`config.mk`:
```
export PLATFORM = ihp-sg13g2
export DESIGN_NAME = vis_stream_serialiser_flat
export DESIGN_NICKNAME = d
export VERILOG_FILES = /design/src/rtl/vis_stream_serialiser_if.sv /design/src/rtl/vis_stream_serialiser.sv /design/src/flat_wrapper.sv
export SDC_FILE = /design/constraint.sdc
export NUM_CORES = 1
export LEC_CHECK = 0
export BUFFER_PORTS_ARGS = -buffer_cell sg13g2_buf_2
export CORE_MARGIN = 20
export CORE_UTILIZATION = 56
export CTS_CLUSTER_SIZE = 6
export DETAILED_ROUTE_END_ITERATION = 8
export PLACE_DENSITY = 0.85
export SETUP_SLACK_MARGIN = 0.4
export SLEW_MARGIN = 5
export SYNTH_ARGS = -nofsm -noshare
export SYNTH_HDL_FRONTEND = slang
export SYNTH_SLANG_ARGS = --single-unit
export TNS_END_PERCENT = 1
```
`constraint.sdc`:
```
create_clock -name bus_clock -period 1.5 [get_ports bus_clock]
set_input_delay 0.3 -clock bus_clock [delete_from_list [all_inputs] [get_ports bus_clock]]
set_output_delay 0.3 -clock bus_clock [all_outputs]
set_load 0.005 [all_outputs]
```
`src/rtl/vis_stream_serialiser_if.sv`:
```
// Handshake bundle around the serialiser: 2*ACCUM-bit visibility stream in, byte stream out.
interface vis_stream_serialiser_if #(
    parameter int ACCUM = 32
);
    logic [ACCUM-1:0] s_revis_i;
    logic [ACCUM-1:0] s_imvis_i;
    logic             s_valid_i;
    logic             s_ready_o;
    logic             s_last_i;
    logic [7:0]       m_tdata_o;
    logic             m_tvalid_o;
    logic             m_tready_i;
    logic             m_tlast_o;

    modport slave (
        input  s_revis_i, s_imvis_i, s_valid_i, s_last_i, m_tready_i,
        output s_ready_o, m_tdata_o, m_tvalid_o, m_tlast_o
    );

    modport master (
        output s_revis_i, s_imvis_i, s_valid_i, s_last_i, m_tready_i,
        input  s_ready_o, m_tdata_o, m_tvalid_o, m_tlast_o
    );
endinterface

```
`src/rtl/vis_stream_serialiser.sv`:
```
// Serialises visibility frames into bytes: 4-byte header (sync, sequence) then
// revis/imvis bytes LSB first; one word plus one output byte of storage.
module vis_stream_serialiser #(
    parameter int          ACCUM   = 32,
    parameter logic [15:0] SYNC    = 16'h5AA5,
    parameter int          SEQBITS = 16
) (
    input  logic               bus_clock,
    input  logic               bus_rst_n,
    vis_stream_serialiser_if.slave bus,
    output logic [SEQBITS-1:0] frame_count_o
);
    localparam int NB = ACCUM / 4;
    localparam int IW = (NB > 4) ? $clog2(NB) : 2;
    localparam logic [IW-1:0] HDR_LAST  = IW'(3);
    localparam logic [IW-1:0] DATA_LAST = IW'(NB - 1);

    typedef enum logic [1:0] {IDLE, HEAD, DATA} state_t;

    state_t             state;
    logic [IW-1:0]      idx;
    logic [SEQBITS-1:0] seq;
    logic [SEQBITS-1:0] frame_cnt;
    logic [2*ACCUM-1:0] word;
    logic               cur_last;
    logic [7:0]         tdata;
    logic               tvalid;
    logic               tlast;

    logic               adv;
    logic               slot;
    logic               pending;
    logic               ready;
    logic               accept;
    logic [IW-1:0]      nxt_idx;
    logic [7:0]         hdr_byte;
    logic [7:0]         data_byte;

    assign adv     = !tvalid || bus.m_tready_i;
    assign slot    = tvalid && ((state == HEAD && idx == HDR_LAST) ||
                                (state == DATA && idx == DATA_LAST));
    // Output went empty at an accept slot with no word available.
    assign pending = !tvalid && (state != IDLE);
    assign ready   = (state != IDLE) && !cur_last && ((adv && slot) || pending);
    assign accept  = ready && bus.s_valid_i;
    assign nxt_idx = idx + 1'b1;

    always_comb begin
        hdr_byte = SYNC[7:0];
        case (nxt_idx[1:0])
            2'd1:    hdr_byte = SYNC[15:8];
            2'd2:    hdr_byte = seq[7:0];
            2'd3:    hdr_byte = seq[15:8];
            default: hdr_byte = SYNC[7:0];
        endcase
    end

    assign data_byte = 8'(word >> {nxt_idx, 3'b000});

    always_ff @(posedge bus_clock or negedge bus_rst_n) begin
        if (!bus_rst_n) begin
            state     <= IDLE;
            idx       <= '0;
            seq       <= '0;
            frame_cnt <= '0;
            word      <= '0;
            cur_last  <= 1'b0;
            tdata     <= 8'h00;
            tvalid    <= 1'b0;
            tlast     <= 1'b0;
        end else if (adv) begin
            if (accept) begin
                word     <= {bus.s_imvis_i, bus.s_revis_i};
                cur_last <= bus.s_last_i;
                idx      <= '0;
                state    <= DATA;
                tdata    <= bus.s_revis_i[7:0];
                tvalid   <= 1'b1;
                tlast    <= 1'b0;
            end else begin
                case (state)
                    IDLE: begin
                        tlast <= 1'b0;
                        if (bus.s_valid_i) begin
                            tdata    <= SYNC[7:0];
                            tvalid   <= 1'b1;
                            idx      <= '0;
                            cur_last <= 1'b0;
                            state    <= HEAD;
                        end else begin
                            tvalid <= 1'b0;
                        end
                    end
                    HEAD: begin
                        if (tvalid) begin
                            if (idx == HDR_LAST) begin
                                tvalid <= 1'b0;
                            end else begin
                                idx   <= nxt_idx;
                                tdata <= hdr_byte;
                            end
                        end
                    end
                    DATA: begin
                        if (tvalid) begin
                            if (idx == DATA_LAST) begin
                                tvalid <= 1'b0;
                                tlast  <= 1'b0;
                                if (cur_last) begin
                                    seq       <= seq + 1'b1;
                                    frame_cnt <= seq + 1'b1;
                                    cur_last  <= 1'b0;
                                    state     <= IDLE;
                                end
                            end else begin
                                idx   <= nxt_idx;
                                tdata <= data_byte;
                                tlast <= cur_last && (nxt_idx == DATA_LAST);
                            end
                        end
                    end
                    default: state <= IDLE;
                endcase
            end
        end
    end

    assign bus.s_ready_o  = ready;
    assign bus.m_tdata_o  = tdata;
    assign bus.m_tvalid_o = tvalid;
    assign bus.m_tlast_o  = tlast;
    assign frame_count_o  = frame_cnt;
endmodule
```
`src/flat_wrapper.sv`:
```
// flat-port wrapper written by rule: the top's interface ports become plain ports
module vis_stream_serialiser_flat 
#(
    parameter int          ACCUM   = 32,
    parameter logic [15:0] SYNC    = 16'h5AA5,
    parameter int          SEQBITS = 16
)
  (bus_clock, bus_rst_n, frame_count_o, bus_s_revis_i, bus_s_imvis_i, bus_s_valid_i, bus_s_last_i, bus_m_tready_i, bus_s_ready_o, bus_m_tdata_o, bus_m_tvalid_o, bus_m_tlast_o);
  vis_stream_serialiser_if #(.ACCUM(ACCUM)) bus_i ();
  input  logic bus_clock;
  input  logic bus_rst_n;
  output logic [SEQBITS-1:0] frame_count_o;
  input wire logic [$bits(bus_i.s_revis_i)-1:0] bus_s_revis_i;
  input wire logic [$bits(bus_i.s_imvis_i)-1:0] bus_s_imvis_i;
  input wire logic [$bits(bus_i.s_valid_i)-1:0] bus_s_valid_i;
  input wire logic [$bits(bus_i.s_last_i)-1:0] bus_s_last_i;
  input wire logic [$bits(bus_i.m_tready_i)-1:0] bus_m_tready_i;
  output wire logic [$bits(bus_i.s_ready_o)-1:0] bus_s_ready_o;
  output wire logic [$bits(bus_i.m_tdata_o)-1:0] bus_m_tdata_o;
  output wire logic [$bits(bus_i.m_tvalid_o)-1:0] bus_m_tvalid_o;
  output wire logic [$bits(bus_i.m_tlast_o)-1:0] bus_m_tlast_o;
  assign bus_i.s_revis_i = bus_s_revis_i;
  assign bus_i.s_imvis_i = bus_s_imvis_i;
  assign bus_i.s_valid_i = bus_s_valid_i;
  assign bus_i.s_last_i = bus_s_last_i;
  assign bus_i.m_tready_i = bus_m_tready_i;
  assign bus_s_ready_o = bus_i.s_ready_o;
  assign bus_m_tdata_o = bus_i.m_tdata_o;
  assign bus_m_tvalid_o = bus_i.m_tvalid_o;
  assign bus_m_tlast_o = bus_i.m_tlast_o;
  vis_stream_serialiser #(.ACCUM(ACCUM), .SYNC(SYNC), .SEQBITS(SEQBITS)) u_core (.bus_clock(bus_clock), .bus_rst_n(bus_rst_n), .bus(bus_i), .frame_count_o(frame_count_o));
endmodule
```
==> run metrics, run 1 <==
RD Place Congestion=0.533; DRC errors left=0; count leader, synth=dfrbpq_1; vias per inst=6.40; first-pass GRT wire length=27300 um; tapcell count=0; Final nets=648; I/O Pins=96; Worst-Margin Slew=335 ps; post-synth top area share=53.3%; P_leak=360 nW; syn_nets=478; Clock Pin Slew Worst Setup and Hold Paths=40 ps; Crit path buffers/inverters=3; fin area=10700 um^2; Post-Syn Area=8830 um^2; violated checks=fanout limit; slowest CP cell=a221oi_1; DP HPWL=14100 um; DRT Wirelength=18200 um; VDD IR max=0.0142 V; pre-CTS WS=68.1 ps; gr usage total=9.04%; DR vias=3791; Num CTS Buffers=17; post-synth top area cell=dfrbpq_1; number of setup violations in the final report=0; PwrDens=936 nW/um^2; slowest stage delay, CP=240 ps; Slew Viols, Final=0; row count=32; Max Cap Viol=0; synthesized flop and latch total=96; layout-stage area growth over the synthesis result=21.1%; DR WL/cell=30.8 um; worst setup margin=86.9 ps; vias in the first global route=3951; Die Footprint=27400 um^2; crit-path leading delay family=buffers and inverters; min Tclk post-route=1410 ps; sequential-to-total area share from yosys stat=53.3%; initial antenna violation count=0; Buffers on Ports=95; Max Root-Sink Buffers=2; CTS Root Cell=buf_4; crit path kind=reg2reg; Max Clock Skew=7.55 ps; initial DRC count=240; Worst Path Arrival=1610 ps; status=complete, but fails checks; register-to-register setup slack=90 ps; Synthesis Warnings=1; max-fanout violation count=1; Die Y=166 um; core area=15200 um^2; DRT Pass-1 Iters=4; share of cells above drive strength 1=25.7%; critical path startpoint category=flip-flop; pin count of the biggest net entering global routing=17; mean post-synth cell area=21.6 um^2; placement-stage cell area=10000 um^2; CTS tree=done; CTS Hold Bufs=0; unrepaired setup endpoints after global routing=yes; H-tree Lvls=4; Fin. Hold Viols=0; ys flop type=dfrbpq_1; DIE WIDTH=166 um; Antenna diodes=0; setup TNS=0 ps; GRT Residual Overflow=0; clk sinks=96; Worst setup EP type=flip-flop; Hold Path Class=in2reg; Starting Density=58.3%; Worst-Skew Late Latency=340 ps; synth top area cells=dfrbpq_1 (53%), mux2_1 (15%), mux4_1 (6.0%); crit-path max FO=7; synthesized instance count=409; synth cell count leaders=dfrbpq_1 (96), mux2_1 (72), o21ai_1 (29); Req. time, crit path=1700 ps; Slew headroom=86.7%; fin crit share=94.2%; Routed Antenna Nets=0; crit-path cells=buf_2 -> nor2_2 -> nor4_2 -> buf_1 -> a221oi_1 -> buf_2 -> nand2b_1 -> a221oi_1; Yosys cell types=33; f_max=708 MHz
-- area by class of cell --
cell class | instances | area, um^2
Clock buffer | 32 | 501
Fill cell | 652 | 4460
Inverter | 15 | 81.6
Multi-Input combinational cell | 268 | 3730
Sequential cell | 96 | 4710
Timing Repair Buffer | 181 | 1670
-- registers in the layout, indices dropped and copies added (netlist names) --
register,count
u_core.idx,3
u_core.state,2
u_core.bus.m_tvalid_o,1
u_core.cur_last,1
u_core.word,64
u_core.bus.m_tdata_o,8
u_core.bus.m_tlast_o,1
u_core.seq,16
-- per-layer routing --
metal   GRT usage [%]  vias to the layer above  routed length [um]
Metal5              0                        -                   0
Metal2           23.3                     1730                9530
Metal1              -                     1910                   -
Metal4         0.0503                        0                 876
Metal3           13.8                      151                7820
-- cells by family after synthesis --
kind of cell,after synthesis,share of synthesized area [%]
buffers and inverters,45,4.87
AND/OR/NAND/NOR,107,11.5
flip-flops,96,53.3
multiplexers,86,20.8
AO/OA/AOI/OAI,57,6.51
XOR/XNOR,18,2.96
-- tightest hold or removal path, stage by stage --
cell     delay (ps)
buf_2            60
nand2_1          30
o21ai_1          40
-- final timing paths --
kind	to	start	depth (start not counted)
worst max-delay path	u_core.bus.m_tdata_o[1]$_DFFE_PN0P_	u_core.state[0]$_DFFE_PN0P_	8
worst min-delay path	u_core.cur_last$_DFFE_PN0P_	bus_s_last_i	3
worst max register to register	u_core.bus.m_tdata_o[1]$_DFFE_PN0P_	u_core.state[0]$_DFFE_PN0P_	8
worst min register to register	u_core.word[2]$_DFFE_PN0P_	u_core.word[2]$_DFFE_PN0P_	2
max in group asynchronous	u_core.seq[10]$_DFFE_PN0P_	bus_rst_n	3
min in group asynchronous	u_core.word[29]$_DFFE_PN0P_	bus_rst_n	1
-- repair_timing --
action	in CTS	in global routing
endpoints found under the hold margin	0	0
setup buffers	11	5
setup endpoints to repair	96	98
pin swaps	3	6
gates resized for setup	10	6
-- cell usage in the layout, fill, tap and decap left out, drive strengths merged --
master / netlist / final
a21o: 4 / 4
buf: 30 / 213
xor2: 4 / 4
or2: 4 / 4
or4: 1 / 1
xnor2: 14 / 14
nor2: 13 / 13
mux4: 14 / 14
and3: 5 / 5
nand2b: 7 / 7
nand2: 21 / 21
nand4: 4 / 4
o21ai: 29 / 29
mux2: 72 / 72
nor2b: 12 / 12
nor3: 5 / 5
a221oi: 5 / 5
a22oi: 9 / 9
nor4: 8 / 8
inv: 15 / 15
nand3: 16 / 16
or3: 1 / 1
and2: 6 / 6
and4: 4 / 4
dfrbpq: 96 / 96
a21oi: 10 / 10
-- stage by stage --
step / power, mW / cells / utilization, % / hold slack (ps)
floorplan: 7.50 / 409 / - / 262
global placement: 8.11 / 544 / 66.1 / 278
detailed placement: 8.24 / 544 / 66.1 / 293
CTS: 9.92 / 587 / 70.2 / 106
global route: 10.4 / 592 / 70.6 / 114
finish: 10.0 / 592 / 70.6 / 117
-- power breakdown --
group,internal (mW),switching (mW)
registers,4.90,0.428
logic,1.78,1.32
clock network,0.917,0.656
total,7.60,2.41
Note: power is estimated with default switching activity, not from simulation.
==> run 2, diff against run 1 <==
Settings changed: CORE_ASPECT_RATIO set to 0.5.
==> run 2 against run 1 <==
Against the previous run:
- the flow still finishes with violations (fanout limit)
- clock-buffer cell count unchanged
- combinational power decreased by 3%
- clock power up 59%
- design area grew 1.6%
- die area rose by 2.2%
- utilization up 3.2 points
- maximum frequency increased by 1.2%
- highest routed layer is now Metal5
==> run metrics, run 2 (synthesis gave the netlist of run 1 again) <==
layout-stage area growth over the synthesis result=23.1% (was 21.1%); min Tclk post-route=1400 ps (was 1410 ps); crit path kind=reg2reg (unchanged); Worst setup EP type=flip-flop (unchanged); DIE WIDTH=218 um (was 166 um); Max Cap Viol=0 (unchanged); critical path startpoint category=flip-flop (unchanged); GRT Residual Overflow=0 (unchanged); Fin. Hold Viols=0 (unchanged); max-fanout violation count=1 (unchanged); CTS tree=done (unchanged); fin area=10900 um^2 (was 10700 um^2); gr usage total=8.56% (was 9.04%); initial antenna violation count=0 (unchanged); Slew headroom=87.3% (was 86.7%); Worst-Margin Slew=319 ps (was 335 ps); violated checks=fanout limit (unchanged); clock share of power=23.0% (was 15.7%); Max Clock Skew=5.12 ps (was 7.55 ps); P_leak=335 nW (was 360 nW); Non-Filler Instances=574 (was 592); DRC errors left=0 (unchanged); Post-Place Cells=535 (was 544); Starting Density=59.9% (was 58.3%); Worst-Skew Late Latency=300 ps (was 340 ps); Worst Path Arrival=1580 ps (was 1610 ps); worst setup margin=103 ps (was 86.9 ps); PwrDens=995 nW/um^2 (was 936 nW/um^2); row count=22 (was 32); I/O Pins=96 (unchanged); DR WL/cell=31.1 um (was 30.8 um); Slew Viols, Final=0 (unchanged); clk sinks=96 (unchanged); VDD IR max=0.00709 V (was 0.0142 V); CTS Hold Bufs=0 (unchanged); DRT Wirelength=17900 um (was 18200 um); f_max=716 MHz (was 708 MHz); share of cells above drive strength 1=26.3% (was 25.7%); fin crit share=93.1% (was 94.2%); storage element area=4710 um^2 (about the same); Clock Pin Slew Worst Setup and Hold Paths=30 ps (was 40 ps); tapcell count=0 (unchanged); H-tree Lvls=4 (unchanged); unrepaired setup endpoints after global routing=yes (unchanged); Final nets=630 (was 648); CTS Root Cell=buf_8 (was buf_4); placement-stage cell area=9910 um^2 (was 10000 um^2); setup TNS=0 ps (unchanged); pre-CTS WS=11.7 ps (was 68.1 ps); crit-path max FO=8 (was 7); Die Footprint=28000 um^2 (was 27400 um^2); max reg flops=64 (unchanged); Psw=2.50 mW (was 2.41 mW); vias in the first global route=3914 (was 3951); DR vias=3664 (was 3791); status=complete, but fails checks (unchanged); first-pass GRT wire length=26900 um (was 27300 um); Req. time, crit path=1680 ps (was 1700 ps); DP HPWL=13800 um (was 14100 um); pin count of the biggest net entering global routing=17 (unchanged); Switching Share=23.1% (was 24.1%); Die Y=129 um (was 166 um); number of setup violations in the final report=0 (unchanged); Multi-input gate area=3720 um^2 (was 3730 um^2); Seq pwr share=49.2% (was 53.3%); cell internal pwr=8.32 mW (was 7.60 mW); highest-count cells in the layout ignoring fill and taps=buf_2 (113), dfrbpq_1 (93), mux2_1 (72), buf_1 (56), o21ai_1 (29) (was buf_2 (109), dfrbpq_1 (91), buf_1 (77), mux2_1 (71), o21ai_1 (29)); Buffers on Ports=95 (unchanged); Combinational Power Share=27.8% (was 31.0%); Hold Path Class=in2reg (unchanged); Fill cells=584 (was 652); DRT Pass-1 Iters=4 (unchanged); Num CTS Buffers=17 (unchanged); vias per inst=6.38 (was 6.40); largest register by flop count=u_core.word (unchanged); initial DRC count=158 (was 240); Antenna diodes=0 (unchanged); core area=14700 um^2 (was 15200 um^2); RD Place Congestion=0.515 (was 0.533); Routed Antenna Nets=0 (unchanged); commonest non-fill, non-tap cell in the layout=buf_2 (unchanged); Max Root-Sink Buffers=2 (unchanged)
run 2: changes by cell type in the layout (fill, tap and decap cells not counted), moves of 2 or more:
cell	change
buf_16	+14
buf_2	+4
buf_8	-12
dfrbpq_1	+2
buf_1	-21
dfrbpq_2	-2
buf_4	-3
run 2: per-layer routing:
metal   GRT usage [%]  routed length [um]  vias up  share of wire [%]
Metal4          0.264                 634        9                3.5
Metal3           13.3                7710      102                 43
Metal5         0.0980                 112        -               0.63
Metal1              -                   -     1879                  -
Metal2           21.7                9410     1674                 53
run 2: power groups by stage:
stage	registers [mW]	logic [mW]	clock network, mW
global placement	5.32	2.76	0
detailed placement	5.36	2.84	0
finish	5.32	3.01	2.49
floorplan	5.16	2.34	0
global route	5.40	3.21	2.61
CTS	5.33	2.98	2.51
run 2: timing repair:
item / CTS / global route
endpoints found under the hold margin: 0 / 0
setup buffers: 6 / 1
pin swaps: 4 / 2
setup endpoints to repair: 94 / 96
gates resized for setup: 8 / 4
run 2: path summary, 6_finish.rpt:
check / slack, ps / depth (start not counted) / to / start
min in group asynchronous: 240 / 1 / u_core.word[9]$_DFFE_PN0P_ / bus_rst_n
max in group asynchronous: 780 / 3 / u_core.idx[0]$_DFFE_PN0P_ / bus_rst_n
worst min-delay path: 160 / 3 / u_core.cur_last$_DFFE_PN0P_ / bus_s_last_i
worst max register to register: 100 / 7 / u_core.bus.m_tdata_o[2]$_DFFE_PN0P_ / u_core.state[1]$_DFFE_PN0P_
worst max-delay path: 100 / 7 / u_core.bus.m_tdata_o[2]$_DFFE_PN0P_ / u_core.state[1]$_DFFE_PN0P_
worst min register to register: 300 / 2 / u_core.bus.m_tdata_o[0]$_DFFE_PN0P_ / u_core.bus.m_tdata_o[0]$_DFFE_PN0P_
run 2: layout make-up:
| class | instances | share of cell area, % |
|---|---|---|
| multi-input cells | 268 | 34.2 |
| flip-flops and latches | 96 | 43.3 |
| repair buffers | 163 | 13.9 |
| clock buffers | 32 | 7.89 |
| inverters | 15 | 0.751 |
run 2: critical path, stage by stage, from the launching register on:
cell and delay (ps):
dfrbpq_2 200, buf_8 80, buf_2 90, mux2_1 120, a221oi_1 230, and2_1 250
nand4_1 180, and3_1 130
run 2: metrics by stage:
stage / util [%] / hold slack [ps] / power [mW]
floorplan: - / 262 / 7.50
finish: 73.8 / 165 / 10.8
CTS: 73.7 / 153 / 10.8
global route: 73.8 / 152 / 11.2
global placement: 67.3 / 277 / 8.08
detailed placement: 67.3 / 277 / 8.19
